[config.mk]
export PLATFORM = asap7
export DESIGN_NAME = alu_op_sequencer
export DESIGN_NICKNAME = d
export VERILOG_FILES = /design/src/rtl/alu_op_sequencer.sv
export SDC_FILE = /design/constraint.sdc
export NUM_CORES = 1
export LEC_CHECK = 0
export BUFFER_PORTS_ARGS = -buffer_cell BUFx2_ASAP7_75t_R
export CAP_MARGIN = 20
export CORE_MARGIN = 1.5
export CORE_UTILIZATION = 42
export CORNER = BC
export DETAILED_ROUTE_END_ITERATION = 8
export HOLD_SLACK_MARGIN = 8.0
export PLACE_DENSITY = 0.69
export SKIP_CTS_REPAIR_TIMING = 1
export SLEW_MARGIN = 20
export SYNTH_ARGS = -nofsm -noshare
export SYNTH_HDL_FRONTEND = slang
export SYNTH_SLANG_ARGS = --single-unit
[constraint.sdc]
# times in ps, capacitances in fF
create_clock -name Clk -period 180 [get_ports Clk]
set_input_delay 18 -clock Clk [delete_from_list [all_inputs] [get_ports Clk]]
set_output_delay 18 -clock Clk [all_outputs]
set_load 3 [all_outputs]
[src/rtl/alu_op_sequencer.sv]
// Controller side of the tri-state ALU: issues one operation, waits for the inputs to settle, enables the result bus and returns the sample.
// Optional macro ALU_OP_SEQUENCER_STATS_EN adds saturating OpCount/ErrCount handshake counters.
module alu_op_sequencer #(
    parameter int BitWidth     = 8,
    parameter int SettleCycles = 2
) (
    input  logic                Clk,
    input  logic                Reset,
    input  logic                ReqValid,
    output logic                ReqReady,
    input  logic [3:0]          ReqOp,
    input  logic [BitWidth-1:0] ReqA,
    input  logic [BitWidth-1:0] ReqB,
    output logic                RspValid,
    input  logic                RspReady,
    output logic [BitWidth-1:0] RspLow,
    output logic [BitWidth-1:0] RspHigh,
    output logic [3:0]          RspFlags,
    output logic                RspErr,
    output logic [BitWidth-1:0] AluA,
    output logic [BitWidth-1:0] AluB,
    output logic [3:0]          AluFunc,
    output logic                AluOE,
    input  logic [BitWidth-1:0] AluResLow,
    input  logic [BitWidth-1:0] AluResHigh,
    input  logic [3:0]          AluFlags
`ifdef ALU_OP_SEQUENCER_STATS_EN
    ,
    output logic [15:0]         OpCount,
    output logic [7:0]          ErrCount
`endif
);

    localparam int SETTLE_LOAD = (SettleCycles < 1) ? 1 : SettleCycles;
    localparam int CW          = $clog2(SETTLE_LOAD + 1);

    typedef enum logic [2:0] {
        IDLE,
        SETTLE,
        READ0,
        READ1,
        RESP
    } state_t;

    state_t          state;
    state_t          state_next;
    logic [CW-1:0]   settle_cnt;
    logic            op_legal;
    logic            accept;
    logic            rsp_done;

    assign op_legal = ~ReqOp[3];
    assign accept   = (state == IDLE) && ReqValid;
    assign rsp_done = (state == RESP) && RspReady;

    always_ff @(posedge Clk or posedge Reset) begin
        if (Reset) begin
            state <= IDLE;
        end else begin
            state <= state_next;
        end
    end

    always_comb begin
        state_next = state;
        ReqReady   = 1'b0;
        RspValid   = 1'b0;
        AluOE      = 1'b1;
        case (state)
            IDLE: begin
                ReqReady = 1'b1;
                if (ReqValid) begin
                    state_next = op_legal ? SETTLE : RESP;
                end
            end
            SETTLE: begin
                if (settle_cnt == CW'(1)) begin
                    state_next = READ0;
                end
            end
            READ0: begin
                AluOE      = 1'b0;
                state_next = READ1;
            end
            READ1: begin
                AluOE      = 1'b0;
                state_next = RESP;
            end
            RESP: begin
                RspValid = 1'b1;
                if (RspReady) begin
                    state_next = IDLE;
                end
            end
            default: state_next = IDLE;
        endcase
    end

    // ALU inputs only change on a legal accept so they stay quiet through RESP.
    always_ff @(posedge Clk or posedge Reset) begin
        if (Reset) begin
            AluA       <= '0;
            AluB       <= '0;
            AluFunc    <= '0;
            settle_cnt <= '0;
        end else if (accept && op_legal) begin
            AluA       <= ReqA;
            AluB       <= ReqB;
            AluFunc    <= ReqOp;
            settle_cnt <= CW'(SETTLE_LOAD);
        end else if (state == SETTLE) begin
            settle_cnt <= settle_cnt - CW'(1);
        end
    end

    always_ff @(posedge Clk or posedge Reset) begin
        if (Reset) begin
            RspLow   <= '0;
            RspHigh  <= '0;
            RspFlags <= '0;
            RspErr   <= 1'b0;
        end else if (accept && !op_legal) begin
            RspLow   <= '0;
            RspHigh  <= '0;
            RspFlags <= '0;
            RspErr   <= 1'b1;
        end else if (state == READ1) begin
            RspLow   <= AluResLow;
            RspHigh  <= AluResHigh;
            RspFlags <= AluFlags;
            RspErr   <= 1'b0;
        end
    end

`ifdef ALU_OP_SEQUENCER_STATS_EN
    always_ff @(posedge Clk or posedge Reset) begin
        if (Reset) begin
            OpCount  <= '0;
            ErrCount <= '0;
        end else if (rsp_done) begin
            if (RspErr) begin
                if (ErrCount != '1) ErrCount <= ErrCount + 8'd1;
            end else begin
                if (OpCount != '1) OpCount <= OpCount + 16'd1;
            end
        end
    end
`else
    logic unused_rsp_done;
    assign unused_rsp_done = rsp_done;
`endif

endmodule

==> flow_summary.ini, run 1 <==
[status]
status = finished clean

[hold_path]
whs_path_depth = 4
hold_class = in -> reg
min_to = AluA[7]$_DFFE_PP0P_
hold_path.startpoint = ReqA[7]

[sta]
hold_violations = 0
relSlewSlack_pct = 64.3
fmax_mhz = 5630
post-route-period-util_pct = 98.6
slew_violations = 0
rsz0062_at_grt = true
layout_min_cycle_time_ps = 178
skew_ps = 3.14
tightestPinTransition_ps = 114
final-setup-viol-count = 0
fin_hold_ws_ps = 12.7

[synth]
syn_area_um2 = 32.2
synth.most_common_cell = INVx1
seq_area_frac_synth_pct = 54.1
yosys_warnings = 1
synthTopCellsByArea = DFFASRHQNx1 (54%), OA21x2 (7.9%), OA211x2 (7.6%)
ys_ff_latch = 46
synth_top_area_share_pct = 54.1
synth_fa_ha_area_share_pct = 0
syn_inst = 220
synth_compound_area_share_pct = 22.1
synth_xor_area_share_pct = 0
syn_area_per_cell_um2 = 0.146
synthTopCellsByCount = INVx1 (47), DFFASRHQNx1 (46), OA21x2 (25)
synth_comb_area_leader = compound AO/OA/AOI/OAI gates
yosys.area_share.simple_pct = 11.5
async_reset_ff_share_pct = 100
synth_cell_type_count = 23
synth_area_leader_cell = DFFASRHQNx1
synth_ff_type = DFFASRHQNx1

[clock_network]
cts.sink_count = 46
clock_latency_ps = 40
cts_buffer_depth = 2
tritoncts = built
cts_buffers = 5
path_clk_slew_ps = 29
h-tree-depth = 2
root_buffer = BUFx2

[cells_and_area]
syn_to_final_growth_pct = 43.3
drive_gt1_share_pct = 51.9
final_util_pct = 63.4
n_antenna_cell = 0
finish.net_count = 440

[global_routing]
grt-ovfl-total = 0
grt_usage_pct = 6.67
grt_pass1_wl_um = 1180
grt_max_degree = 47
first_global_vias = 2397

[drt]
ant_nets = 0
drtPass1Iterations = 2
drt-total-wl_um = 799
wl_per_cell_um = 1.74
drt_iter0_drc = 60
vias = 2683
avgViaCountPerCell = 5.85
drt_drc_violations_left = 0

[worst_setup_path]
slowest_delay_ps = 52
crit_type = reg -> out
crit_arrival_ps = 160
crit_fanout = 28
reg2reg_from = state[0]$_DFFE_PP0P_
cp-start-kind = flop
cp_slowest_cell = DFFASRHQNx1
rr_worst_depth = 5
timing.rr.end = RspHigh[0]$_DFFE_PP0P_
end_kind = output port
crit_required_ps = 162
path_cells = BUFx6f -> NAND2x2 -> NOR2x1 -> BUFx3
ff2ff_setup_slack_ps = 9

[placement]
io_buffers = 87
dp_hpwl_um = 549
routabilityCongestion = 0.514

[floorplanning]
rows = 31
io_pins = 88
dieArea_um2 = 138
start_util_pct = 44.3
die_h_um = 11.8
die_w_um = 11.8
core_um2 = 72.8

[pwr]
p_per_area_nw_per_um2 = 43500
cellLeakagePower_nw = 22.9
irDropWorstVdd_uv = 7900

[run]
maxCapViolCount = 0
-- final cells by class --
cell class                      count  area [µm²]
Tie cell                           46        2.01
Timing Repair Buffer              143        11.0
Tap cell                           62        1.81
Multi-Input combinational cell    105        10.9
Inverter                           49        2.17
Sequential cell                    46        17.4
Clock buffer                        8       0.846
Fill cell                         440        26.6
-- through the flow --
| step | cell area [µm²] | TNS, ps | setup slack [ps] | total power [mW] | cells |
|---|---|---|---|---|---|
| 4_1_cts | 42.3 | -39.9 | -24.5 | 1.95 | 412 |
| 2_1_floorplan | 34.2 | 0 | 32.0 | 1.48 | 265 |
| 3_3_place_gp | 41.5 | 0 | 22.1 | 1.72 | 404 |
| 5_1_grt | 46.1 | -4.69 | -2.93 | 2.08 | 459 |
| 3_5_place_dp | 41.5 | 0 | 20.9 | 1.73 | 404 |
| 6_report | 46.1 | 0 | 2.48 | 2.01 | 459 |
-- state kept, by name, summed over array words and instances, names as in the netlist --
register	flops
AluA	8
AluB	8
AluFunc	4
RspErr	1
RspFlags	4
RspHigh	8
RspLow	8
settle_cnt	2
state	3
-- how the worst max path moves through the flow --
stage,end,start
2_1_floorplan,RspHigh[3]$_DFFE_PP0P_,state[0]$_DFFE_PP0P_
3_3_place_gp,RspLow[2]$_DFFE_PP0P_,state[0]$_DFFE_PP0P_
3_5_place_dp,AluB[0]$_DFFE_PP0P_,state[1]$_DFFE_PP0P_
4_1_cts,RspValid,state[0]$_DFFE_PP0P_
5_1_grt,RspValid,state[0]$_DFFE_PP0P_
6_report,RspValid,state[1]$_DFFE_PP0P_
-- layout by cell type, fill, tap and decap left out, drive strengths merged --
cell	n
AND3	2
OA31	1
TIEHI	46
OR3	1
AO21	19
AND2	3
NAND2	5
NOR2	1
AND4	4
AND5	1
DFFASRHQN	46
OAI21	2
INV	49
OA211	21
OR4	20
BUF	151
OA21	25
-- worst max-delay path, delay by kind of cell (launching register included) --
family | cells | cell delay (ps)
DFF | 1 | 52
buffers and inverters | 2 | 41
and+or+nand+nor | 2 | 23
-- metal layers --
metal  track usage (%)  vias to the layer above  wire, µm
M6                   0                        0         0
M3                12.7                      171       387
M5                3.60                        2        75
M4                2.12                       71        57
M2                14.4                     1399       279
M7                   0                        -         0
M1                   -                     1040         -
-- where the power goes --
part           internal [mW]  total [mW]  switching (mW)
clock                  0.107       0.227           0.120
combinational          0.536        1.11           0.576
sequential             0.604       0.666          0.0619
total                   1.25        2.01           0.758
-- cell families (layout without fill, tap and decap cells) --
logic type | count (synthesis) | count (layout)
flip-flops | 46 | 46
other | 1 | 46
buffers and inverters | 68 | 200
AO/OA/AOI/OAI | 68 | 68
AND/OR/NAND/NOR | 37 | 37
Note: power is estimated with default switching activity, not from simulation.
==> run 2: changes to the inputs <==
==> constraint.sdc (replaced) <==
# times in ps, capacitances in fF
create_clock -name Clk -period 210 [get_ports Clk]
set_input_delay 21 -clock Clk [delete_from_list [all_inputs] [get_ports Clk]]
set_output_delay 21 -clock Clk [all_outputs]
set_load 3 [all_outputs]
==> run 2 against run 1 <==
Against the previous run:
- critical path depth unchanged
- core utilization down 1.4 points
- total power down 17%
- hold slack worse by 5.4 ps
==> flow_summary.ini, run 2 (same netlist as run 1, synthesis figures left out) <==
[sta]
tightestPinTransition_ps = 107
fin_tns_setup_ps = 0
hold_violations = 0
layout_min_cycle_time_ps = 204
setup_ws_ps = 5.74
skew_ps = 3.27
final-setup-viol-count = 0
slew_violations = 0
fmax_mhz = 4900
relSlewSlack_pct = 66.7
post-route-period-util_pct = 97.3
rsz0062_at_grt = false

[pwr]
irDropWorstVdd_uv = 6530
p_per_area_nw_per_um2 = 36900
cellLeakagePower_nw = 21.7

[worst_setup_path]
cp_slowest_cell = DFFASRHQNx1
crit_type = reg -> out
slowest_delay_ps = 54
crit_required_ps = 189
cp-start-kind = flop
path_cells = BUFx3 -> NAND2x1 -> NOR2x1 -> BUFx2
end_kind = output port
crit_fanout = 27
crit_arrival_ps = 183

[hold_path]
hold_class = in -> async

[cells_and_area]
final_util_pct = 62.0
layout_commonest_cell = BUFx2
mostFrequentLayoutCells = BUFx2 (132), INVx1 (47), DFFASRHQNx1 (46), TIEHIx1 (46), OA21x2 (25)
final_cells = 451
drive_gt1_share_pct = 50.6
finish.net_count = 432
syn_to_final_growth_pct = 40.1
n_antenna_cell = 0

[clock_network]
tritoncts = built
path_clk_slew_ps = 29
h-tree-depth = 2
root_buffer = BUFx2
cts.sink_count = 46
clock_latency_ps = 40
cts_buffers = 5
cts_buffer_depth = 2

[placement]
dp_slack_ps = 36.2
routabilityCongestion = 0.518
dp_hpwl_um = 543
io_buffers = 87
placed_cells = 403

[floorplanning]
die_w_um = 11.8
core_um2 = 72.8
die_h_um = 11.8
io_pins = 88
dieArea_um2 = 138
start_util_pct = 44.3
rows = 31

[drt]
m2_length_um = 249
dr_wl_m4_um = 73
ant_nets = 0
avgViaCountPerCell = 5.88
drt-total-wl_um = 753
drtPass1Iterations = 4
drt_drc_violations_left = 0
vias = 2651
wl_per_cell_um = 1.67
m3_length_um = 347
drt_iter0_drc = 94

[global_routing]
grt-ovfl-total = 0
grt_max_degree = 47
grt_usage_pct = 6.57
grt_pass1_wl_um = 1170
first_global_vias = 2359

[status]
status = finished clean

[run]
maxCapViolCount = 0
-- run 2: changes by cell type in the layout (fill, tap and decap cells not counted) --
cell     previous run  this run
BUFx2             134       132
BUFx3              10         8
BUFx6f              3         1
BUFx12f             1         0
BUFx4               1         0
NAND2x1             3         4
NAND2x2             2         1
-- run 2: final timing paths --
kind	from	to	slack (ps)	cells past startpoint
setup / recovery	state[0]$_DFFE_PP0P_	RspValid	6	4
setup reg to reg	state[0]$_DFFE_PP0P_	AluB[1]$_DFFE_PP0P_	40	4
max in group asynchronous	Reset	RspHigh[5]$_DFFE_PP0P_	174	3
min in group Clk	ReqOp[3]	settle_cnt[1]$_DFFE_PP0P_	8	4
hold reg to reg	RspErr$_DFFE_PP0P_	RspErr$_DFFE_PP0P_	39	1
hold / removal	Reset	RspFlags[1]$_DFFE_PP0P_	7	3
-- run 2: power breakdown --
part,internal (mW),switching (mW)
Clock,0.0920,0.101
Combinational,0.422,0.480
Sequential,0.518,0.0530
-- run 2: stage by stage --
stage | area [µm²] | power [mW] | hold slack [ps]
floorplan | 34.2 | 1.27 | 25.9
global route | 45.1 | 1.73 | 8.26
CTS | 42.2 | 1.66 | -8.88
global placement | 41.3 | 1.47 | 37.4
finish | 45.1 | 1.67 | 7.38
detailed placement | 41.3 | 1.47 | 37.5
-- run 2: final cells by class --
cell class                 instances  area, µm²
timing repair buffer             135       10.0
inverter                          49       2.17
tap                               62       1.81
fill                             417       27.7
sequential                        46       17.4
tie                               46       2.01
multi-input combinational        105       10.8
clock buffer                       8      0.846
-- run 2: critical path, delay by kind of cell (launching register included) --
kind / cells / cell delay, ps
and+or+nand+nor: 2 / 31
DFF: 1 / 54
buffers and inverters: 2 / 51
-- run 2: per-layer routing --
metal / global-route usage (%) / up-vias / share of wire [%]
M3: 11.9 / 180 / 46
M5: 4.23 / 0 / 11
M1: - / 1024 / -
M6: 0 / 0 / 0
M4: 2.32 / 68 / 9.7
M7: 0 / - / 0
M2: 14.1 / 1379 / 33
==> run 3: changes to the inputs <==
--- a/config.mk
+++ b/config.mk
@@ -12,8 +12,8 @@
 export CORNER = BC
 export DETAILED_ROUTE_END_ITERATION = 8
 export HOLD_SLACK_MARGIN = 8.0
-export PLACE_DENSITY = 0.69
-export SKIP_CTS_REPAIR_TIMING = 1
+export PLACE_DENSITY = 0.72
+export RECOVER_POWER = 25
 export SLEW_MARGIN = 20
 export SYNTH_ARGS = -nofsm -noshare
 export SYNTH_HDL_FRONTEND = slang
==> constraint.sdc (replaced) <==
# times in ps, capacitances in fF
create_clock -name Clk -period 170 [get_ports Clk]
set_input_delay 17 -clock Clk [delete_from_list [all_inputs] [get_ports Clk]]
set_output_delay 17 -clock Clk [all_outputs]
set_load 3 [all_outputs]
==> run 3 against run 2 <==
Against the previous run:
- sequential cell count unchanged
- non-clock buffer count increased by 12
- via count increased by 2.5%
- clock power increased by 24%
- core utilization increased by 1.6 points
- first-iteration DRC count decreased by 45%
- die area unchanged
- critical path depth unchanged
- sequential share of layout area decreased by 1.0 points
- clock skew increased by 0.083 ps
==> flow_summary.ini, run 3 (same netlist as run 1, synthesis figures left out) <==
[floorplanning]
io_pins = 88
start_util_pct = 44.3
die_h_um = 11.8
core_um2 = 72.8
die_w_um = 11.8
rows = 31
dieArea_um2 = 138

[worst_setup_path]
crit_required_ps = 153
slowest_delay_ps = 55
path_cells = BUFx6f -> NAND2x2 -> NOR2x1 -> BUFx3
cp_slowest_cell = DFFASRHQNx1
cp-start-kind = flop
crit_type = reg -> out
crit_fanout = 4
crit_arrival_ps = 148
end_kind = output port

[placement]
dp_slack_ps = 4.59
dp_hpwl_um = 540
routabilityCongestion = 0.527
placed_cells = 405
io_buffers = 87

[cells_and_area]
final_cells = 463
regArea_um2 = 17.4
drive_gt1_share_pct = 52.4
layout_commonest_cell = BUFx2
mostFrequentLayoutCells = BUFx2 (136), INVx1 (47), DFFASRHQNx1 (46), TIEHIx1 (46), OA21x2 (25)
n_fill_cell = 402
syn_to_final_growth_pct = 43.8
multi_input_area_um2 = 10.9
n_antenna_cell = 0
finish.net_count = 444

[sta]
fmax_mhz = 6070
relSlewSlack_pct = 55.0
skew_ps = 3.36
layout_min_cycle_time_ps = 165
final-setup-viol-count = 0
rsz0062_at_grt = true
fin_hold_ws_ps = 11.5
tightestPinTransition_ps = 144
setup_ws_ps = 5.28
hold_violations = 0
post-route-period-util_pct = 96.9
slew_violations = 0
fin_tns_setup_ps = 0

[pwr]
power.total_mw = 2.12
power_switching_mw = 0.800
cellLeakagePower_nw = 23.0
p_seq_share_pct = 33.3
p_int_mw = 1.32
p_clk_share_pct = 11.3
p_per_area_nw_per_um2 = 45800
swShare_pct = 37.7
irDropWorstVdd_uv = 9260
p_comb_share_pct = 55.3

[global_routing]
grtUsagem3_pct = 14.5
first_global_vias = 2712
grt-ovfl-total = 0
m2_usage_pct = 14.6
grt_max_degree = 47
grt_usage_pct = 7.12
gr-usage-m4_pct = 1.92
grt_pass1_wl_um = 1280
top_usage_layer = M2

[drt]
drt-total-wl_um = 782
drt_drc_violations_left = 0
ant_nets = 0
drt_iter0_drc = 52
vias = 2717
wl_per_cell_um = 1.69
drtPass1Iterations = 4
avgViaCountPerCell = 5.87

[clock_network]
clock_latency_ps = 40
cts_buffer_depth = 2
cts.sink_count = 46
root_buffer = BUFx2
h-tree-depth = 2
path_clk_slew_ps = 30
cts_buffers = 5
tritoncts = built

[run]
maxCapViolCount = 0

[status]
status = finished clean

[hold_path]
hold_class = in -> reg
[run 3: changes by cell type in the layout (fill, tap and decap cells not counted)]
cell,delta
BUFx2,+4
BUFx3,+5
NAND2x2,+1
NAND2x1,-1
BUFx4f,+1
BUFx6f,+2
[run 3: worst paths after layout]
| path | slack, ps | end | start | cells after the start |
|---|---|---|---|---|
| setup / recovery | 5 | RspValid | state[1]$_DFFE_PP0P_ | 4 |
| hold / removal | 11 | AluA[1]$_DFFE_PP0P_ | ReqA[1] | 4 |
| setup reg to reg | 6 | RspLow[4]$_DFFE_PP0P_ | state[1]$_DFFE_PP0P_ | 3 |
| hold reg to reg | 39 | RspErr$_DFFE_PP0P_ | RspErr$_DFFE_PP0P_ | 1 |
| max in group asynchronous | 111 | RspLow[2]$_DFFE_PP0P_ | Reset | 4 |
| min in group asynchronous | 30 | AluB[4]$_DFFE_PP0P_ | Reset | 4 |
[run 3: stage by stage]
| stage | cell area (µm²) | utilization (%) |
|---|---|---|
| 2_1_floorplan | 34.2 | - |
| 3_3_place_gp | 41.6 | 57.1 |
| 3_5_place_dp | 41.6 | 57.1 |
| 4_1_cts | 45.9 | 63.1 |
| 5_1_grt | 46.3 | 63.6 |
| 6_report | 46.3 | 63.6 |
[run 3: critical path, delay by kind of cell, from the launching register on]
kind,cells,cell delay (ps)
flip-flops,1,55
AND/OR/NAND/NOR,2,16
buffers and inverters,2,36
[run 3: metal layers]
layer	vias to the layer above	share of wire (%)	wire length, µm
M1	1048	-	-
M2	1400	32	254
M3	195	49	382
M4	72	9.5	74
M5	2	9.1	71
M6	0	0	0
M7	-	0	0
[run 3: cell type report]
class | instances | area share [%]
clock buffer | 8 | 1.83
inverter | 49 | 4.69
multi-input combinational | 105 | 23.5
sequential | 46 | 37.7
tap | 62 | 3.90
tie | 46 | 4.35
timing repair buffer | 147 | 24.1
[run 3: power groups by stage]
| stage | combinational [mW] | sequential, mW | clock, mW |
|---|---|---|---|
| after floorplan | 0.852 | 0.712 | 0 |
| after global placement | 1.10 | 0.716 | 0 |
| after detailed placement | 1.11 | 0.718 | 0 |
| after CTS | 1.15 | 0.707 | 0.244 |
| after global routing | 1.23 | 0.716 | 0.250 |
| final | 1.17 | 0.707 | 0.240 |
[run 3: repair_timing]
item,CTS,global route
hold buffers,42,0
setup endpoints to repair,11,25
pin swaps,2,2
setup buffers,2,4
hold endpoints to repair,51,0
gates cloned,2,0
gates resized for setup,5,2
